This run uses the ASAP7 PDK with modified .lib files. The gates' delay, capacitance and power values were changed, so the results differ from those of the original ASAP7. The other PDK files (.lef, .gds, wire RC) are unchanged.

## config.mk

```make
export PLATFORM = asap7
export DESIGN_NAME = gem_rx_frame_sequencer
export DESIGN_NICKNAME = d
export VERILOG_FILES = /design/src/rtl/gem_rx_seq_pkg.sv /design/src/rtl/gem_rx_desc_fifo.sv /design/src/rtl/gem_rx_frame_sequencer.sv
export SDC_FILE = /design/constraint.sdc
export NUM_CORES = 1
export LEC_CHECK = 0
export BUFFER_PORTS_ARGS = -buffer_cell BUFx4_ASAP7_75t_R
export CELL_PAD_IN_SITES_DETAIL_PLACEMENT = 1
export CELL_PAD_IN_SITES_GLOBAL_PLACEMENT = 2
export CORE_ASPECT_RATIO = 2
export CORE_UTILIZATION = 37
export CORNER = TC
export CTS_BUF_LIST = BUFx16f_ASAP7_75t_R
export DETAILED_ROUTE_END_ITERATION = 10
export PLACE_DENSITY = 0.85
export SLEW_MARGIN = 10
export SYNTH_ARGS = -nofsm -noshare
export SYNTH_HDL_FRONTEND = slang
export SYNTH_SLANG_ARGS = --single-unit
export TC_NLDM_LIB_FILES = /design/modified/asap7sc7p5t_AO_RVT_TT_nldm_211120.lib /design/modified/asap7sc7p5t_INVBUF_RVT_TT_nldm_220122.lib /design/modified/asap7sc7p5t_OA_RVT_TT_nldm_211120.lib /design/modified/asap7sc7p5t_SIMPLE_RVT_TT_nldm_211120.lib /design/modified/asap7sc7p5t_SEQ_RVT_TT_nldm_220123.lib
```

## constraint.sdc

```tcl
# times in ps, capacitances in fF
create_clock -name rx_clock -period 720 [get_ports rx_clock]
set_clock_uncertainty 15 [all_clocks]
set_input_delay 0 -clock rx_clock [delete_from_list [all_inputs] [get_ports rx_clock]]
set_output_delay 0 -clock rx_clock [all_outputs]
set_load 2 [all_outputs]
```

## src/rtl/gem_rx_seq_pkg.sv

```systemverilog
// gem_rx_seq_pkg
//   Shared types for the GEM RX frame sequencer.
//   - state_t : per-frame sequencing state (IDLE / FRAME / DROP)
//   - desc_t  : descriptor pushed per good frame {start, len, status}
//   The descriptor address fields are sized for the largest supported
//   buffer (MAX_ADDR_W). Users zero-extend into them and slice back out.
`timescale 1ns/1ps
package gem_rx_seq_pkg;

    localparam int STATUS_W   = 45;
    // Largest ADDR_W the sequencer may be built with.
    localparam int MAX_ADDR_W = 16;

    typedef enum logic [1:0] {
        IDLE,
        FRAME,
        DROP
    } state_t;

    typedef struct packed {
        logic [MAX_ADDR_W-1:0] start;
        logic [MAX_ADDR_W:0]   len;
        logic [STATUS_W-1:0]   status;
    } desc_t;

endpackage

```

## src/rtl/gem_rx_desc_fifo.sv

```systemverilog
// gem_rx_desc_fifo
//   First-word-fall-through descriptor FIFO, DEPTH entries of desc_t.
//   The head entry is presented on rd_desc whenever empty is low.
//   A push into a full FIFO is accepted when a pop happens in the
//   same cycle, because the pop frees the slot first.
// Ports
//   clk, rst   : clock, asynchronous active-high reset
//   push       : write wr_desc (dropped if full and no pop)
//   pop        : retire the head entry (ignored when empty)
//   wr_desc    : entry to write
//   rd_desc    : head entry
//   full/empty : occupancy flags
`timescale 1ns/1ps
module gem_rx_desc_fifo
    import gem_rx_seq_pkg::*;
#(
    parameter int DEPTH = 4
) (
    input  logic  clk,
    input  logic  rst,
    input  logic  push,
    input  logic  pop,
    input  desc_t wr_desc,
    output desc_t rd_desc,
    output logic  full,
    output logic  empty
);

    localparam int PW = $clog2(DEPTH);

    // One extra pointer bit separates full from empty.
    logic [PW:0] wp;
    logic [PW:0] rp;
    desc_t       mem [DEPTH];
    logic        do_pop;
    logic        do_push;

    assign empty   = (wp == rp);
    assign full    = (wp[PW] != rp[PW]) && (wp[PW-1:0] == rp[PW-1:0]);
    assign do_pop  = pop && !empty;
    assign do_push = push && (!full || do_pop);
    assign rd_desc = mem[rp[PW-1:0]];

    always_ff @(posedge clk or posedge rst) begin
        if (rst) begin
            wp <= '0;
            rp <= '0;
            for (int i = 0; i < DEPTH; i++) begin
                mem[i] <= '0;
            end
        end else begin
            if (do_push) begin
                mem[wp[PW-1:0]] <= wr_desc;
                wp              <= wp + 1'b1;
            end
            if (do_pop) begin
                rp <= rp + 1'b1;
            end
        end
    end

endmodule

```

## src/rtl/gem_rx_frame_sequencer.sv

```systemverilog
// gem_rx_frame_sequencer
//   Sequences the GEM RX FIFO-write stream into a circular word buffer
//   and issues one descriptor per good frame. Partial, errored and
//   overflowed frames are rolled back to the last committed pointer.
// Ports
//   rx_clock, rx_reset        : clock, asynchronous active-high reset
//   rx_w_wr/data/sop/eop      : GEM word stream
//   rx_w_status               : frame status, valid with eop
//   rx_w_err                  : frame error on any qualified word
//   rx_w_flush                : drop the frame in progress
//   rx_w_overflow             : buffer/descriptor overflow back to GEM
//   buf_wr_en/addr/data       : registered buffer write port
//   buf_rd_ptr                : consumer read pointer (wrap bit in MSB)
//   desc_valid/ready          : descriptor handshake
//   desc_start/len/status     : head descriptor
// Configuration
//   GEM_RX_SEQ_STATS_EN : adds stat_clear, stat_frames, stat_drops
//                         saturating frame/drop counters.
`timescale 1ns/1ps
module gem_rx_frame_sequencer
    import gem_rx_seq_pkg::*;
#(
    parameter int ADDR_W     = 10,
    parameter int DESC_DEPTH = 4
) (
    input  logic                rx_clock,
    input  logic                rx_reset,
    input  logic                rx_w_wr,
    input  logic [31:0]         rx_w_data,
    input  logic                rx_w_sop,
    input  logic                rx_w_eop,
    input  logic [STATUS_W-1:0] rx_w_status,
    input  logic                rx_w_err,
    input  logic                rx_w_flush,
    output logic                rx_w_overflow,
    output logic                buf_wr_en,
    output logic [ADDR_W-1:0]   buf_wr_addr,
    output logic [31:0]         buf_wr_data,
    input  logic [ADDR_W:0]     buf_rd_ptr,
    output logic                desc_valid,
    input  logic                desc_ready,
    output logic [ADDR_W-1:0]   desc_start,
    output logic [ADDR_W:0]     desc_len,
    output logic [STATUS_W-1:0] desc_status
`ifdef GEM_RX_SEQ_STATS_EN
    ,
    input  logic                stat_clear,
    output logic [31:0]         stat_frames,
    output logic [31:0]         stat_drops
`endif
);

    localparam logic [ADDR_W:0] CAP = {1'b1, {ADDR_W{1'b0}}};
    localparam logic [ADDR_W:0] ONE = {{ADDR_W{1'b0}}, 1'b1};

    state_t          state, state_d;
    logic [ADDR_W:0] wr_ptr, wr_ptr_d;
    logic [ADDR_W:0] cmt_ptr, cmt_ptr_d;
    logic            err_seen, err_d;

    logic [ADDR_W:0] base;       // address this word would be written to
    logic [ADDR_W:0] next_ptr;
    logic [ADDR_W:0] used;
    logic            full;
    logic            err_frame;
    logic            do_write;
    logic            push;
    logic            pulse;      // one-cycle overflow for frames lost at eop
    logic [1:0]      drop_inc;   // frames discarded this cycle

    desc_t           push_desc;
    desc_t           head;
    logic            fifo_full;
    logic            fifo_empty;
    logic            pop;
    logic            can_push;
    logic [ADDR_W:0] frame_len;

    // A sop always restarts at the committed pointer, which also discards
    // any partial frame still open.
    assign base      = rx_w_sop ? cmt_ptr : wr_ptr;
    assign next_ptr  = base + ONE;
    // Full is measured against the consumer, so committed-but-unread
    // words are never overwritten.
    assign used      = base - buf_rd_ptr;
    assign full      = (used == CAP);
    assign err_frame = (rx_w_sop ? 1'b0 : err_seen) | rx_w_err;
    assign pop       = desc_valid && desc_ready;
    assign can_push  = !fifo_full || pop;
    assign frame_len = next_ptr - cmt_ptr;

    always_comb begin
        state_d   = state;
        wr_ptr_d  = wr_ptr;
        cmt_ptr_d = cmt_ptr;
        err_d     = err_seen;
        do_write  = 1'b0;
        push      = 1'b0;
        pulse     = 1'b0;
        drop_inc  = 2'd0;
        if (rx_w_flush) begin
            wr_ptr_d = cmt_ptr;
            state_d  = IDLE;
            err_d    = 1'b0;
            if (state == FRAME) drop_inc = 2'd1;
        end else if (rx_w_wr) begin
            if (rx_w_sop || state == FRAME) begin
                if (rx_w_sop && state == FRAME) drop_inc = 2'd1;
                if (full) begin
                    wr_ptr_d = cmt_ptr;
                    err_d    = 1'b0;
                    drop_inc = drop_inc + 2'd1;
                    if (rx_w_eop) begin
                        state_d = IDLE;
                        pulse   = 1'b1;
                    end else begin
                        state_d = DROP;
                    end
                end else begin
                    do_write = 1'b1;
                    wr_ptr_d = next_ptr;
                    if (rx_w_eop) begin
                        state_d = IDLE;
                        err_d   = 1'b0;
                        if (!err_frame && can_push) begin
                            push      = 1'b1;
                            cmt_ptr_d = next_ptr;
                        end else begin
                            wr_ptr_d = cmt_ptr;
                            drop_inc = drop_inc + 2'd1;
                            pulse    = !err_frame;
                        end
                    end else begin
                        state_d = FRAME;
                        err_d   = err_frame;
                    end
                end
            end else if (state == DROP && rx_w_eop) begin
                state_d = IDLE;
            end
        end
    end

    always_ff @(posedge rx_clock or posedge rx_reset) begin
        if (rx_reset) begin
            state         <= IDLE;
            wr_ptr        <= '0;
            cmt_ptr       <= '0;
            err_seen      <= 1'b0;
            rx_w_overflow <= 1'b0;
            buf_wr_en     <= 1'b0;
            buf_wr_addr   <= '0;
            buf_wr_data   <= '0;
        end else begin
            state         <= state_d;
            wr_ptr        <= wr_ptr_d;
            cmt_ptr       <= cmt_ptr_d;
            err_seen      <= err_d;
            // Held while dropping, single pulse for eop-time losses.
            rx_w_overflow <= (state_d == DROP) || pulse;
            buf_wr_en     <= do_write;
            buf_wr_addr   <= base[ADDR_W-1:0];
            buf_wr_data   <= rx_w_data;
        end
    end

    always_comb begin
        push_desc        = '0;
        push_desc.start  = MAX_ADDR_W'(cmt_ptr[ADDR_W-1:0]);
        push_desc.len    = (MAX_ADDR_W+1)'(frame_len);
        push_desc.status = rx_w_status;
    end

    gem_rx_desc_fifo #(
        .DEPTH (DESC_DEPTH)
    ) u_desc_fifo (
        .clk     (rx_clock),
        .rst     (rx_reset),
        .push    (push),
        .pop     (pop),
        .wr_desc (push_desc),
        .rd_desc (head),
        .full    (fifo_full),
        .empty   (fifo_empty)
    );

    assign desc_valid  = !fifo_empty;
    assign desc_start  = head.start[ADDR_W-1:0];
    assign desc_len    = head.len[ADDR_W:0];
    assign desc_status = head.status;

    // Upper descriptor bits are always zero for ADDR_W < MAX_ADDR_W.
    logic unused_desc_hi;
    assign unused_desc_hi = ^{head.start, head.len};

`ifdef GEM_RX_SEQ_STATS_EN
    logic [32:0] drops_sum;
    assign drops_sum = {1'b0, stat_drops} + {31'd0, drop_inc};

    always_ff @(posedge rx_clock or posedge rx_reset) begin
        if (rx_reset) begin
            stat_frames <= '0;
            stat_drops  <= '0;
        end else if (stat_clear) begin
            stat_frames <= '0;
            stat_drops  <= '0;
        end else begin
            if (push && stat_frames != 32'hFFFF_FFFF) begin
                stat_frames <= stat_frames + 32'd1;
            end
            stat_drops <= drops_sum[32] ? 32'hFFFF_FFFF : drops_sum[31:0];
        end
    end
`else
    logic unused_drop_inc;
    assign unused_drop_inc = ^drop_inc;
`endif

endmodule

```

## asap7_excerpts/config.mk

```make
# Excerpt of asap7/config.mk
# The design's config.mk overrides what is set with ?=.
export DONT_USE_CELLS          = *x1p*_ASAP7* *xp*_ASAP7*
export DONT_USE_CELLS          += SDF* ICG*
export IO_PLACER_H             ?= M4
export IO_PLACER_V             ?= M5
export PLACE_DENSITY ?= 0.60
export MIN_ROUTING_LAYER       ?= M2
export MIN_CLK_ROUTING_LAYER   ?= M4
export MAX_ROUTING_LAYER       ?= M7
```

## asap7_excerpts/tech.lef

```lef
# Excerpt of asap7/lef/asap7_tech_1x_201209.lef
LAYER M2
  TYPE ROUTING ;
  DIRECTION HORIZONTAL ;
  WIDTH 0.018 ;
  PITCH 0.045 0.036 ;
END M2
LAYER M3
  TYPE ROUTING ;
  DIRECTION VERTICAL ;
  PITCH 0.036 ;
  WIDTH 0.018 ;
END M3
LAYER M4
  TYPE ROUTING ;
  DIRECTION HORIZONTAL ;
  PITCH 0.048 ;
  WIDTH 0.024 ;
END M4
LAYER M5
  TYPE ROUTING ;
  DIRECTION VERTICAL ;
  PITCH 0.048 ;
  WIDTH 0.024 ;
END M5
LAYER M6
  TYPE ROUTING ;
  DIRECTION HORIZONTAL ;
  PITCH 0.064 ;
  WIDTH 0.032 ;
END M6
LAYER M7
  TYPE ROUTING ;
  DIRECTION VERTICAL ;
  PITCH 0.064 ;
  WIDTH 0.032 ;
  TYPE ROUTING ;
  DIRECTION VERTICAL ;
END M7
# Excerpt of asap7/lef/asap7sc7p5t_28_R_1x_220121a.lef
SITE asap7sc7p5t
  CLASS CORE ;
  SIZE 0.054 BY 0.270 ;
END asap7sc7p5t
```

## asap7_excerpts/setRC.tcl

```tcl
# Excerpt of asap7/setRC.tcl
# kohm/um and fF/um, for estimates until the routed wires are extracted.
set_layer_rc -layer M2 -resistance 4.62311E-02 -capacitance 1.84542E-01
set_layer_rc -layer M3 -resistance 3.63251E-02 -capacitance 1.53955E-01
set_layer_rc -layer M4 -resistance 2.03083E-02 -capacitance 1.89434E-01
set_layer_rc -layer M5 -resistance 1.93005E-02 -capacitance 1.71593E-01
set_layer_rc -layer M6 -resistance 1.18619E-02 -capacitance 1.76146E-01
set_layer_rc -layer M7 -resistance 1.25311E-02 -capacitance 1.47030E-01
set_wire_rc -signal -resistance 3.23151E-02 -capacitance 1.73323E-01
set_wire_rc -clock -resistance 5.13971E-02 -capacitance 1.44549E-01
```

## asap7_excerpts/modified/cells.lib

```liberty
/* modified .lib: these are not the original PDK's values */
/* An excerpt, not the whole library; the values are the modified ones that the flow read. It holds,
   for a selection of cell families, the type with the most total area after synthesis of run 1.
   Some cells of the worst setup path after synthesis of run 1 are included. Delay tables are given
   for some arcs of that path, cut to the rows and columns near its slews and loads. Where several
   tables fit an arc's edges, the slowest sets its delay; tables that set no delay on this path are
   left out. Further tables are examples, with their first few index points only. All files have the
   units and conditions of the first. Other cells, attributes and tables are omitted. */
/* /design/modified/asap7sc7p5t_AO_RVT_TT_nldm_211120.lib (modified) */
library (asap7sc7p5t_AO_RVT_TT_nldm_211120) {
  delay_model : table_lookup;
  capacitive_load_unit (1,ff);
  leakage_power_unit : "1pW";
  time_unit : "1ps";
  voltage_unit : "1V";
  nom_voltage : 0.7;
  lu_table_template (delay_template_7x7_x1) {
    variable_1 : input_net_transition;
    variable_2 : total_output_net_capacitance;
  }
  power_lut_template (power_template_7x7_x1) {
    variable_1 : input_transition_time;
    variable_2 : total_output_net_capacitance;
  }
  cell (AO21x1_ASAP7_75t_R) {
    area : 0.08748;
    leakage_power () {
      value : 81.2931;
    }
    pin (Y) {
      direction : output;
      function : "(A1 * A2) + (B)";
      max_capacitance : 46.08;
      timing () {
        related_pin : "B";
        timing_sense : positive_unate;
        timing_type : combinational;
        when : "(!A1 * A2)";
        cell_fall (delay_template_7x7_x1) {
          index_1 ("5, 10, 20");
          index_2 ("0.72, 1.44");
          values ( \
            "18.1047, 20.7592", \
            "19.1908, 21.8456", \
            "21.4171, 24.0543" \
          );
        }
      }
      internal_power () {
        related_pin : "B";
        when : "(!A1 * !A2)";
        rise_power (power_template_7x7_x1) {
          index_1 ("5, 10");
          index_2 ("0.72, 1.44");
          values ( \
            "0.105115, 0.109331", \
            "0.100788, 0.104766" \
          );
        }
      }
    }
    pin (A1) {
      direction : input;
      capacitance : 0.472621;
    }
    pin (A2) {
      direction : input;
      capacitance : 0.484517;
    }
    pin (B) {
      direction : input;
      capacitance : 0.485126;
    }
  }
}
/* /design/modified/asap7sc7p5t_INVBUF_RVT_TT_nldm_220122.lib (modified) */
library (asap7sc7p5t_INVBUF_RVT_TT_nldm_211120) {
  lu_table_template (delay_template_7x7_x1) {
    variable_1 : input_net_transition;
    variable_2 : total_output_net_capacitance;
  }
  cell (BUFx2_ASAP7_75t_R) {
    area : 0.0729;
    leakage_power () {
      value : 66.8487;
    }
    pin (Y) {
      direction : output;
      function : "A";
      max_capacitance : 92.16;
    }
    pin (A) {
      direction : input;
      capacitance : 0.550307;
    }
  }
  cell (BUFx3_ASAP7_75t_R) {
    area : 0.08748;
    pin (Y) {
      direction : output;
      function : "A";
      max_capacitance : 92.16;
      timing () {
        related_pin : "A";
        timing_sense : positive_unate;
        timing_type : combinational;
        cell_fall (delay_template_7x7_x1) {
          index_1 ("20, 40, 80");
          index_2 ("2.88, 5.76, 11.52");
          values ( \
            "24.7211, 28.5323, 35.1656", \
            "31.1688, 35.1063, 41.9376", \
            "40.0938, 44.261, 51.326" \
          );
        }
      }
    }
    pin (A) {
      direction : input;
      capacitance : 0.648478;
    }
  }
  cell (INVx1_ASAP7_75t_R) {
    area : 0.04374;
    leakage_power () {
      value : 28.6489;
    }
    pin (Y) {
      direction : output;
      function : "!A";
      max_capacitance : 46.08;
      timing () {
        related_pin : "A";
        timing_sense : negative_unate;
        timing_type : combinational;
        cell_rise (delay_template_7x7_x1) {
          index_1 ("5, 10, 20, 40, 80");
          index_2 ("1.44, 2.88");
          values ( \
            "7.57776, 11.9931", \
            "8.94424, 13.3309", \
            "11.7568, 16.2967", \
            "15.9379, 21.7418", \
            "21.6549, 29.8303" \
          );
        }
      }
    }
    pin (A) {
      direction : input;
      capacitance : 0.68812;
    }
  }
}
/* /design/modified/asap7sc7p5t_OA_RVT_TT_nldm_211120.lib (modified) */
library (asap7sc7p5t_OA_RVT_TT_nldm_211120) {
  lu_table_template (delay_template_7x7_x1) {
    variable_1 : input_net_transition;
    variable_2 : total_output_net_capacitance;
  }
  power_lut_template (power_template_7x7_x1) {
    variable_1 : input_transition_time;
    variable_2 : total_output_net_capacitance;
  }
  cell (OA21x2_ASAP7_75t_R) {
    area : 0.10206;
    leakage_power () {
      value : 174.266;
    }
    pin (Y) {
      direction : output;
      function : "(A1 * B) + (A2 * B)";
      max_capacitance : 92.16;
      internal_power () {
        related_pin : "B";
        when : "(!A1 * A2)";
        rise_power (power_template_7x7_x1) {
          index_1 ("5, 10");
          index_2 ("1.44, 2.88");
          values ( \
            "0.209391, 0.21951", \
            "0.204927, 0.214741" \
          );
        }
      }
    }
    pin (A1) {
      direction : input;
      capacitance : 0.499216;
    }
    pin (A2) {
      direction : input;
      capacitance : 0.526402;
    }
    pin (B) {
      direction : input;
      capacitance : 0.515389;
    }
  }
  cell (OA33x2_ASAP7_75t_R) {
    area : 0.1458;
    pin (Y) {
      direction : output;
      function : "(A1 * B1) + (A1 * B2) + (A1 * B3) + (A2 * B1) + (A2 * B2) + (A2 * B3) + (A3 * B1) + (A3 * B2) + (A3 * B3)";
      max_capacitance : 92.16;
      timing () {
        related_pin : "A1";
        timing_sense : positive_unate;
        timing_type : combinational;
        when : "(!A2 * !A3 * B1 * B2 * B3)";
        cell_fall (delay_template_7x7_x1) {
          index_1 ("10, 20");
          index_2 ("1.44, 2.88");
          values ( \
            "45.4702, 50.1144", \
            "47.6041, 52.2251" \
          );
        }
      }
    }
    pin (A1) {
      direction : input;
      capacitance : 0.464178;
    }
    pin (A2) {
      direction : input;
      capacitance : 0.437247;
    }
    pin (A3) {
      direction : input;
      capacitance : 0.495397;
    }
    pin (B1) {
      direction : input;
      capacitance : 0.493976;
    }
    pin (B2) {
      direction : input;
      capacitance : 0.476529;
    }
    pin (B3) {
      direction : input;
      capacitance : 0.526561;
    }
  }
}
/* /design/modified/asap7sc7p5t_SIMPLE_RVT_TT_nldm_211120.lib (modified) */
library (asap7sc7p5t_SIMPLE_RVT_TT_nldm_211120) {
  lu_table_template (delay_template_7x7_x1) {
    variable_1 : input_net_transition;
    variable_2 : total_output_net_capacitance;
  }
  cell (AND3x1_ASAP7_75t_R) {
    area : 0.08748;
    leakage_power () {
      value : 106.806;
    }
    pin (Y) {
      direction : output;
      function : "(A * B * C)";
      max_capacitance : 46.08;
      timing () {
        related_pin : "C";
        timing_sense : positive_unate;
        timing_type : combinational;
        cell_fall (delay_template_7x7_x1) {
          index_1 ("10, 20");
          index_2 ("0.72, 1.44");
          values ( \
            "16.3774, 18.9612", \
            "19.6724, 22.2487" \
          );
        }
      }
    }
    pin (A) {
      direction : input;
      capacitance : 0.642833;
    }
    pin (B) {
      direction : input;
      capacitance : 0.602786;
    }
    pin (C) {
      direction : input;
      capacitance : 0.601996;
    }
  }
  cell (FAx1_ASAP7_75t_R) {
    area : 0.20412;
    pin (CON) {
      direction : output;
      function : "(!A * !B) + (!A * !CI) + (!B * !CI)";
      max_capacitance : 46.08;
      timing () {
        related_pin : "B";
        timing_sense : negative_unate;
        timing_type : combinational;
        when : "(A * !CI)";
        cell_fall (delay_template_7x7_x1) {
          index_1 ("5, 10, 20");
          index_2 ("0.72, 1.44");
          values ( \
            "14.9369, 18.9876", \
            "16.3524, 20.4494", \
            "19.4482, 23.5379" \
          );
        }
      }
    }
    pin (SN) {
      direction : output;
      function : "(A * B * !CI) + (A * !B * CI) + (!A * B * CI) + (!A * !B * !CI)";
      max_capacitance : 46.08;
    }
    pin (A) {
      direction : input;
      capacitance : 2.06446;
    }
    pin (B) {
      direction : input;
      capacitance : 2.25628;
    }
    pin (CI) {
      direction : input;
      capacitance : 1.68874;
    }
  }
  cell (MAJx2_ASAP7_75t_R) {
    area : 0.13122;
    leakage_power () {
      value : 169.111;
    }
    pin (Y) {
      direction : output;
      function : "(A * B) + (A * C) + (B * C)";
      max_capacitance : 92.16;
    }
    pin (A) {
      direction : input;
      capacitance : 0.675308;
    }
    pin (B) {
      direction : input;
      capacitance : 1.27431;
    }
    pin (C) {
      direction : input;
      capacitance : 1.08368;
    }
  }
  cell (NAND2x1_ASAP7_75t_R) {
    area : 0.08748;
    leakage_power () {
      value : 82.112;
    }
    pin (Y) {
      direction : output;
      function : "(!A) + (!B)";
      max_capacitance : 46.08;
      timing () {
        related_pin : "A";
        timing_sense : negative_unate;
        timing_type : combinational;
        cell_rise (delay_template_7x7_x1) {
          index_1 ("5, 10");
          index_2 ("0.72, 1.44");
          values ( \
            "10.2733, 13.2079", \
            "11.9716, 15.0025" \
          );
        }
      }
    }
    pin (A) {
      direction : input;
      capacitance : 1.02979;
    }
    pin (B) {
      direction : input;
      capacitance : 1.02994;
    }
  }
  cell (NOR2x1_ASAP7_75t_R) {
    area : 0.08748;
    leakage_power () {
      value : 84.5247;
    }
    pin (Y) {
      direction : output;
      function : "(!A * !B)";
      max_capacitance : 46.08;
      timing () {
        related_pin : "A";
        timing_sense : negative_unate;
        timing_type : combinational;
        cell_rise (delay_template_7x7_x1) {
          index_1 ("5, 10");
          index_2 ("0.72, 1.44");
          values ( \
            "10.1608, 13.2324", \
            "11.8069, 14.9027" \
          );
        }
      }
    }
    pin (A) {
      direction : input;
      capacitance : 0.771047;
    }
    pin (B) {
      direction : input;
      capacitance : 0.783229;
    }
  }
  cell (OR3x1_ASAP7_75t_R) {
    area : 0.08748;
    leakage_power () {
      value : 69.1505;
    }
    pin (Y) {
      direction : output;
      function : "(A) + (B) + (C)";
      max_capacitance : 46.08;
      timing () {
        related_pin : "A";
        timing_sense : positive_unate;
        timing_type : combinational;
        cell_rise (delay_template_7x7_x1) {
          index_1 ("5, 10");
          index_2 ("0.72, 1.44, 2.88");
          values ( \
            "12.1073, 14.8921, 20.1844", \
            "13.6322, 16.4118, 21.7124" \
          );
        }
      }
    }
    pin (A) {
      direction : input;
      capacitance : 0.63883;
    }
    pin (B) {
      direction : input;
      capacitance : 0.597307;
    }
    pin (C) {
      direction : input;
      capacitance : 0.597616;
    }
  }
  cell (TIEHIx1_ASAP7_75t_R) {
    area : 0.04374;
    leakage_power () {
      value : 0.780381;
    }
    pin (H) {
      direction : output;
      function : "1";
    }
  }
  cell (XNOR2x2_ASAP7_75t_R) {
    area : 0.16038;
    leakage_power () {
      value : 160.845;
    }
    pin (Y) {
      direction : output;
      function : "(A * B) + (!A * !B)";
      max_capacitance : 92.16;
      timing () {
        related_pin : "B";
        timing_sense : positive_unate;
        timing_type : combinational;
        when : "A";
        cell_fall (delay_template_7x7_x1) {
          index_1 ("5, 10, 20, 40");
          index_2 ("1.44, 2.88");
          values ( \
            "25.6332, 29.174", \
            "26.8452, 30.3944", \
            "29.2254, 32.7807", \
            "33.7552, 37.301" \
          );
        }
      }
      timing () {
        related_pin : "B";
        timing_sense : negative_unate;
        timing_type : combinational;
        when : "!A";
        cell_fall (delay_template_7x7_x1) {
          index_1 ("5, 10, 20, 40, 80");
          index_2 ("1.44, 2.88");
          values ( \
            "33.4469, 37.0281", \
            "34.9008, 38.4489", \
            "37.4734, 41.0453", \
            "41.3186, 44.8858", \
            "46.8353, 50.3767" \
          );
        }
      }
    }
    pin (A) {
      direction : input;
      capacitance : 0.904569;
    }
    pin (B) {
      direction : input;
      capacitance : 0.874524;
    }
  }
}
/* /design/modified/asap7sc7p5t_SEQ_RVT_TT_nldm_220123.lib (modified) */
library (asap7sc7p5t_SEQ_RVT_TT_nldm_220123) {
  lu_table_template (delay_template_7x7) {
    variable_1 : input_net_transition;
    variable_2 : total_output_net_capacitance;
  }
  power_lut_template (passive_power_template_7x1) {
    variable_1 : input_transition_time;
  }
  cell (DFFASRHQNx1_ASAP7_75t_R) {
    area : 0.37908;
    leakage_power () {
      value : 147.163;
    }
    pin (QN) {
      direction : output;
      function : "IQN";
      max_capacitance : 46.08;
      timing () {
        related_pin : "CLK";
        timing_sense : non_unate;
        timing_type : rising_edge;
        cell_fall (delay_template_7x7) {
          index_1 ("5, 10");
          index_2 ("0.72, 1.44");
          values ( \
            "64.8722, 72.0849", \
            "66.9945, 74.2238" \
          );
        }
      }
    }
    pin (CLK) {
      direction : input;
      capacitance : 0.50456;
      internal_power () {
        when : "(!D * !RESETN * !SETN * !QN)";
        rise_power (passive_power_template_7x1) {
          index_1 ("5, 10, 20");
          values ( \
            "0.435233, 0.430496, 0.422542" \
          );
        }
      }
    }
    pin (D) {
      direction : input;
      capacitance : 0.61223;
    }
    pin (RESETN) {
      direction : input;
      capacitance : 0.806371;
    }
    pin (SETN) {
      direction : input;
      capacitance : 1.1766;
    }
    ff (IQN,IQNN) {
      clear : "!SETN";
      clocked_on : "CLK";
      next_state : "!D";
      preset : "!RESETN";
    }
  }
}
```

(results with the modified .lib)
# [Use of the excerpt's cells after synthesis of run 1]
[synth_cells_by_type] cell="DFFASRHQNx1" n=339 area_um2=128.508
[synth_cells_by_type] cell="AO21x1" n=286 area_um2=25.019
[synth_cells_by_type] cell="OA21x2" n=215 area_um2=21.943
[synth_cells_by_type] cell="INVx1" n=290 area_um2=12.685
[synth_cells_by_type] cell="BUFx2" n=121 area_um2=8.821
[synth_cells_by_type] cell="NAND2x1" n=97 area_um2=8.486
[synth_cells_by_type] cell="AND3x1" n=76 area_um2=6.648
[synth_cells_by_type] cell="NOR2x1" n=54 area_um2=4.724
[synth_cells_by_type] cell="OR3x1" n=54 area_um2=4.724
[synth_cells_by_type] cell="XNOR2x2" n=28 area_um2=4.491
[synth_cells_by_type] cell="BUFx3" n=21 area_um2=1.837
[synth_cells_by_type] cell="MAJx2" n=13 area_um2=1.706
[synth_cells_by_type] cell="FAx1" n=4 area_um2=0.816
[synth_cells_by_type] cell="OA33x2" n=1 area_um2=0.146
[synth_cells_by_type] cell="TIEHIx1" n=1 area_um2=0.044
[synth_cells_by_type] cell="other types (28)" n=321 area_um2=38.054
[synth_cells_by_type] cell="all cells" n=1921 area_um2=268.651

# [Cell delays on the worst setup path before layout of run 1]
# Ideal clock, no wire load.
[synth_path_start] path_type="register -> register" launch_clock_arrival_ps=0.0
[synth_path_arcs] cell="DFFASRHQNx1" arc="CLK -> QN" edges="rise -> fall" input_slew_ps=0.0 load_cap_fF=0.65 arc_delay_ps=62.0
[synth_path_arcs] cell="BUFx3" arc="A -> Y" edges="fall -> fall" input_slew_ps=25.5 load_cap_fF=6.46 arc_delay_ps=31.1
[synth_path_arcs] cell="AND2x2" arc="A -> Y" edges="fall -> fall" input_slew_ps=19.6 load_cap_fF=0.49 arc_delay_ps=22.3
[synth_path_arcs] cell="AO21x1" arc="B -> Y" edges="fall -> fall" input_slew_ps=6.7 load_cap_fF=0.55 arc_delay_ps=17.9
[synth_path_arcs] cell="BUFx2" arc="A -> Y" edges="fall -> fall" input_slew_ps=8.5 load_cap_fF=4.36 arc_delay_ps=25.9
[synth_path_arcs] cell="XOR2x2" arc="A -> Y" edges="fall -> fall" input_slew_ps=19.5 load_cap_fF=1.74 arc_delay_ps=30.7
[synth_path_arcs] cell="INVx1" arc="A -> Y" edges="fall -> rise" input_slew_ps=12.7 load_cap_fF=2.26 arc_delay_ps=12.2
[synth_path_arcs] cell="FAx1" arc="B -> CON" edges="rise -> fall" input_slew_ps=17.6 load_cap_fF=0.69 arc_delay_ps=18.5
[synth_path_arcs] cell="INVx1" arc="A -> Y" edges="fall -> rise" input_slew_ps=23.6 load_cap_fF=1.69 arc_delay_ps=13.3
[synth_path_arcs] cell="FAx1" arc="CI -> CON" edges="rise -> fall" input_slew_ps=16.0 load_cap_fF=2.96 arc_delay_ps=29.3
[synth_path_arcs] cell="FAx1" arc="CI -> CON" edges="fall -> rise" input_slew_ps=50.0 load_cap_fF=2.59 arc_delay_ps=45.5
[synth_path_arcs] cell="INVx1" arc="A -> Y" edges="rise -> fall" input_slew_ps=67.6 load_cap_fF=0.46 arc_delay_ps=10.8
[synth_path_arcs] cell="OA33x2" arc="A1 -> Y" edges="fall -> fall" input_slew_ps=12.8 load_cap_fF=0.39 arc_delay_ps=42.7
[synth_path_arcs] cell="AO32x1" arc="A3 -> Y" edges="fall -> fall" input_slew_ps=14.2 load_cap_fF=1.99 arc_delay_ps=33.1
[synth_path_arcs] cell="MAJx2" arc="C -> Y" edges="fall -> fall" input_slew_ps=17.5 load_cap_fF=1.43 arc_delay_ps=29.3
[synth_path_arcs] cell="MAJx2" arc="C -> Y" edges="fall -> fall" input_slew_ps=11.7 load_cap_fF=1.69 arc_delay_ps=28.3
[synth_path_arcs] cell="FAx1" arc="CI -> CON" edges="fall -> rise" input_slew_ps=12.7 load_cap_fF=0.87 arc_delay_ps=21.0
[synth_path_arcs] cell="XNOR2x2" arc="B -> Y" edges="rise -> fall" input_slew_ps=39.1 load_cap_fF=0.78 arc_delay_ps=39.5
[synth_path_arcs] cell="XNOR2x2" arc="B -> Y" edges="fall -> fall" input_slew_ps=9.7 load_cap_fF=2.62 arc_delay_ps=29.7
[synth_path_arcs] cell="AND3x1" arc="C -> Y" edges="fall -> fall" input_slew_ps=15.7 load_cap_fF=0.96 arc_delay_ps=19.1
[synth_path_arcs] cell="AOI21x1" arc="B -> Y" edges="fall -> rise" input_slew_ps=9.7 load_cap_fF=0.61 arc_delay_ps=9.8
[synth_path_end] t_arrival_ps=572.2 required_ps=675.9 path_slack_ps=103.7

(results with the modified .lib)
==> flow_summary.ini, run 1 <==
[grt]
gr-total-overflow = 0
track_usage = 0.1092
grt_pass1_wl_um = 11770
grt_start_max_net_pins = 130
grt_pass1_vias = 20940

[clock_network]
cts.htree.levels = 1
clock_path_buffers = 3
numCtsBuffers = 19
clkTransAtPathRegs_ps = 18
cts_tree = done
clock_latency_ps = 78
clock_sinks = 339
root_buffer = BUFx16f

[worst_setup_path]
crit_chain = AND2x2, AO21x2, INVx4, XNOR2x1, OA211x2, OR2x2, XOR2x2, OR5x1, OR4x1, OA211x2, NAND2x2, BUFx6f, OA21x2, BUFx2
endpoint = u_desc_fifo.mem[237]
crit_path_max_fanout = 27
crit_required_ps = 759
startpoint = cmt_ptr[3]
crit_type = reg2reg
worst-r2r-cell-count = 14
cpPeakStageDelay_ps = 75
crit_path_end_kind = flip-flop
timing.rr.start = cmt_ptr[3]
reg2reg_to = u_desc_fifo.mem[237]
cp.arrival_ps = 671
reg2reg_slack_ps = 88
cp_slowest_cell = DFFASRHQNx1
worst_setup_path_start_kind = flip-flop
cpMostUsedCell = OA211x2

[routing]
ant_nets = 0
drcViolationCount = 0
drt_wl_total_um = 7780
viasPerCell = 6.931
vias = 21540
dr.first_iter.drc_count = 445
wl_per_cell_um = 2.503
firstDrtPassIters = 4

[pwr]
sw_frac_of_total = 0.3180
pwr-share-seq = 0.397
cellPowerDensity_nw_per_um2 = 10870
p_clk_frac = 0.108
p_sw_mw = 1.192
p_int_mw = 2.556
power_frac_comb = 0.495
peakVddDrop_mv = 4.319
p_leak_nw = 162.7

[worst_hold_path]
hold_class = in2async

[sta]
relSlewSlack = -0.009618
hold_violations = 0
rsz0062_at_grt = no
fin_crit_ps = 632.1
maxSlewViolCount = 11
fmax_mhz = 1582
tns_ps = 0
setup_ws_ps = 87.86
setup_viol = 0
finalCritPeriodShare = 0.8780
worst_pin_slew_ps = 323.1

[synthesis]
syn_area_per_cell_um2 = 0.1398
netlist-cell-type-count = 43
synth_top_cell_area_share = 0.4783
synth.cell_area_um2 = 268.7
synthTopCellsByCount = DFFASRHQNx1 (339), INVx1 (290), AO21x1 (286)
yosysSeqAreaShare = 0.4783
synth_cells = 1921
async_flop_share = 1.000
synth.most_common_cell = DFFASRHQNx1
synth_top_cell_by_area = DFFASRHQNx1
synth.area.top_cells = DFFASRHQNx1 (48%), AO21x1 (9.3%), OA21x2 (8.2%), INVx1 (4.7%), AOI21x1 (3.3%)
yosys_most_used_dff = DFFASRHQNx1
yosysWarnings = 1
synth-seq-cells = 339

[status]
status = finished with violations
failed_checks = slew limit

[placed_design]
hpwlAfterDp_um = 4433
placed_area_um2 = 303.5
routabilityCongestion = 0.5268
pre_cts_slack_ps = 90.25
port-buffer-count = 206

[floorplanning]
row_count = 140
fp.dieH_um = 40.11
dieArea_um2 = 844.4
coreArea_um2 = 718.5
ios = 207
die_w_um = 21.05
initial_core_util = 0.3739

[finish]
drive_above_1_share = 0.4052
design_area_um2 = 344.8
nFillCells = 4832
multi_input_area_um2 = 113.6
register_area_um2 = 128.5
nets = 2916
diodes = 0
area_delta_synth_final_pct = 28.35

[run]
cap_violations = 0
[placed cells by master, fill, tap and decap left out, drive strengths merged, types with 2 or more instances in the layout]
cell,n
BUF,717
DFFASRHQN,339
TIEHI,339
INV,308
AO21,287
OA21,215
NAND2,101
AND3,76
AOI21,76
OA211,71
OR3,54
NOR2,54
XNOR2,32
OR2,28
OAI21,27
AND2,26
XOR2,16
MAJ,13
AO32,12
AND4,5
OR4,5
AOI22,4
FA,4
AO221,3
AO211,2
AO22,2
AOI211,2
AND5,2
OA31,2
[stage by stage]
stage	util	instances	hold slack, ps	power (mW)
global placement	0.4224	2621	-4.100	3.246
finish	0.4799	3108	5.900	3.747
floorplan	-	2259	-27.87	2.916
CTS	0.4787	3106	2.461	3.739
global route	0.4799	3108	3.971	3.853
detailed placement	0.4224	2621	-4.071	3.270
[flip-flops by register name (all words and copies together) (netlist names)]
| name | count |
|---|---|
| u_desc_fifo.mem | 264 |
| buf_wr_data | 32 |
| cmt_ptr | 11 |
| wr_ptr | 11 |
| buf_wr_addr | 10 |
| u_desc_fifo.rp | 3 |
| u_desc_fifo.wp | 3 |
| state | 2 |
| buf_wr_en | 1 |
| err_seen | 1 |
| rx_w_overflow | 1 |
[how the worst min path moves through the flow]
stage	slack (ps)	from	to
final	6	rx_reset	buf_wr_data[2]
after global routing	4	rx_reset	buf_wr_data[17]
after CTS	2	rx_w_eop	err_seen
after detailed placement	-4	rx_w_data[6]	buf_wr_data[6]
after global placement	-4	rx_w_data[23]	buf_wr_data[23]
after floorplan	-28	rx_w_data[0]	buf_wr_data[0]
[power by group through the flow]
stage / logic (mW) / clock network (mW) / registers, mW
2_1_floorplan: 1.42 / 0 / 1.50
3_3_place_gp: 1.74 / 0 / 1.50
3_5_place_dp: 1.76 / 0 / 1.51
4_1_cts: 1.84 / 0.411 / 1.49
5_1_grt: 1.93 / 0.424 / 1.50
6_report: 1.85 / 0.406 / 1.49
[per-layer routing]
layer / GRT usage / wire, um / vias up
M1: - / - / 7750
M2: 0.2301 / 2581 / 12500
M3: 0.2639 / 4452 / 1197
M7: 0 / 0 / -
M5: 0.01564 / 130 / 0
M4: 0.01279 / 616 / 99
M6: 0 / 0 / 0
[layout make-up]
type,instances,area share
tap,280,0.02368
clock buffer,19,0.01768
inverter,295,0.03818
clock inverter,14,0.003806
multi-input combinational,1124,0.3294
sequential,339,0.3727
tie,339,0.04300
timing repair buffer,698,0.1716
[logic make-up (layout without fill, tap and decap cells)]
kind of cell,count (synthesis),after routing,share of synthesized area
AO/OA/AOI/OAI,706,706,0.2673
other,1,339,0.0001628
XOR/XNOR,48,48,0.02887
flip-flops,339,339,0.4783
adder cells (fa/ha/maj),17,17,0.009389
AND/OR/NAND/NOR,353,353,0.1172
buffers and inverters,457,1026,0.09872
[timing repair]
item / in CTS / in global routing
setup buffers: 0 / 0
hold buffers: 452 / 0
endpoints found under the hold margin: 370 / 0
[worst max-delay path: cells and delay by family (launching register included)]
family	cells	cell delay [ps]
simple gates	5	190
compound gates	4	185
flops	1	75
buf+inv	3	75
xor+xnor	2	42
Note: power is estimated with default switching activity, not from simulation.
==> run 2, diff against run 1 <==
Settings changed: CELL_PAD_IN_SITES_DETAIL_PLACEMENT 1 to default, CELL_PAD_IN_SITES_GLOBAL_PLACEMENT 2 to default, CORE_UTILIZATION 37 to 55, SYNTH_HIERARCHICAL from default to 1, SYNTH_MINIMUM_KEEP_SIZE from default to 0.
(results with the modified .lib)
==> flow_summary.ini, run 2 <==
[worst_setup_path]
crit_path_max_fanout = 66
cpPeakStageDelay_ps = 109
timing.rr.start = cmt_ptr[7]
reg2reg_slack_ps = 43
crit_chain = NAND2x1, OAI21x1, XNOR2x2, AND2x2, AO21x1, NAND2x1, XNOR2x2, OR5x1, NAND2x2, INVx1, INVx1, OR3x1, BUFx3, OR3x1, OA21x2
cp_slowest_cell = DFFASRHQNx1
crit_type = reg2reg
crit_path_end_kind = flip-flop
reg2reg_to = u_desc_fifo/mem[32]
crit_required_ps = 756
worst_setup_path_start_kind = flip-flop
cp.arrival_ps = 713
startpoint = cmt_ptr[7]
critPathBufInv = 3
worst-r2r-cell-count = 15
crit_family = simple AND/OR/NAND/NOR gates

[pwr]
power_frac_comb = 0.507
p_int_mw = 2.609
p_sw_mw = 1.171
sw_frac_of_total = 0.3098
peakVddDrop_mv = 6.595
cellPowerDensity_nw_per_um2 = 10970
p_clk_frac = 0.096
p_leak_nw = 161.1
pwr-share-seq = 0.397

[routing]
viasPerCell = 6.971
firstDrtPassIters = 5
drt_wl_total_um = 6857
wl_per_cell_um = 2.189
drcViolationCount = 0
ant_nets = 0
dr.first_iter.drc_count = 437
vias = 21830

[finish]
drive_above_1_share = 0.4069
layout_commonest_cell = BUFx2
area_delta_synth_final_pct = 25.01
layout_common_cells = BUFx2 (448), INVx1 (368), AO21x1 (362)
largest_reg_flops = 264
diodes = 0
max_flop_register = u_desc_fifo/mem
reg_top3 = u_desc_fifo/mem: 264 flops, buf_wr_data: 32 flops
nets = 2991
design_area_um2 = 344.5
nFillCells = 2272

[sta]
setup_viol = 0
tns_ps = 0
fin_crit_ps = 676.6
fmax_mhz = 1478
finalCritPeriodShare = 0.9397
relSlewSlack = -0.01197
hold_violations = 0
worst_pin_slew_ps = 323.8
maxSlewViolCount = 12
rsz0062_at_grt = no

[clock_network]
clkTransAtPathRegs_ps = 19
numCtsBuffers = 17
postCtsSetupBuffers = 0
cts_tree = done
cts.htree.levels = 1
clock_sinks = 339
clock_latency_ps = 78
cts_hold_buf = 447
cts_resized = 0
clock_path_buffers = 3
root_buffer = BUFx16f

[floorplanning]
die_w_um = 17.83
ios = 207
fp.dieH_um = 33.65
dieArea_um2 = 600.0
initial_core_util = 0.5580
row_count = 116
coreArea_um2 = 493.9

[worst_hold_path]
hold_class = in2async

[grt]
grt_pass1_wl_um = 10770
grt_pass1_vias = 20650
gr-total-overflow = 0
grt_start_max_net_pins = 137
track_usage = 0.1354

[synthesis]
synth.cell_area_um2 = 275.6
yosysWarnings = 33
syn_area_per_cell_um2 = 0.1356
synth_cells = 2032

[placed_design]
placed_area_um2 = 304.9
hpwlAfterDp_um = 3980
routabilityCongestion = 0.5651
port-buffer-count = 206

[status]
status = finished with violations
failed_checks = slew limit

[run]
cap_violations = 0
==> run 2: cell count changes in the layout (fill, tap and decap cells not counted), moves of 21 or more <==
cell / delta
AO21x1: +76
AND3x1: -57
INVx1: +79
AOI21x1: -68
OA21x2: +63
OR2x2: -21
==> run 2: worst min-delay path: stages <==
cell and delay (ps):
BUFx2 16, BUFx2 18, BUFx2 18, BUFx4 24, BUFx2 24, INVx3 47
==> run 2: cell type report <==
cell class | count | area, um^2 | area share
Clock inverter | 10 | 0.5978 | 0.001735
Multi-Input combinational cell | 1143 | 114.9 | 0.3335
Tap cell | 232 | 6.765 | 0.01964
Tie cell | 339 | 14.83 | 0.04304
Timing Repair Buffer | 680 | 57.07 | 0.1657
Clock buffer | 17 | 5.453 | 0.01583
Sequential cell | 339 | 128.5 | 0.3730
Inverter | 372 | 16.37 | 0.04753
==> run 2: through the flow <==
step	power (mW)	hold WS (ps)	std cells	utilization	setup slack, ps
floorplan	3.043	-27.87	2368	-	91.79
global placement	3.311	-4.167	2655	0.6174	66.60
detailed placement	3.336	-4.098	2655	0.6174	60.06
CTS	3.753	0.7810	3129	0.6956	54.68
global route	3.875	2.612	3132	0.6975	25.32
finish	3.780	2.168	3132	0.6975	43.42
==> run 2: layer usage <==
metal | GRT usage | wire (um) | vias to the layer above
M7 | 0 | 0 | -
M6 | 0 | 0 | 0
M5 | 0.02499 | 161 | 2
M4 | 0.02669 | 837 | 146
M3 | 0.3152 | 3849 | 1824
M2 | 0.2875 | 2007 | 11900
M1 | - | - | 7958
==> run 2: power groups by stage <==
stage	clock, mW	sequential [mW]	combinational, mW
finish	0.361	1.50	1.92
global route	0.376	1.51	1.99
CTS	0.361	1.50	1.89
detailed placement	0	1.52	1.81
global placement	0	1.52	1.79
floorplan	0	1.51	1.53
==> run 2: worst max-delay path by stage <==
stage	endpoint	slack (ps)	cells after the start
after global placement	u_desc_fifo/mem[31]	67	15
after detailed placement	u_desc_fifo/mem[33]	60	15
final	u_desc_fifo/mem[32]	43	15
after floorplan	u_desc_fifo/mem[0]	92	1
after CTS	u_desc_fifo/mem[55]	55	15
after global routing	u_desc_fifo/mem[33]	25	15
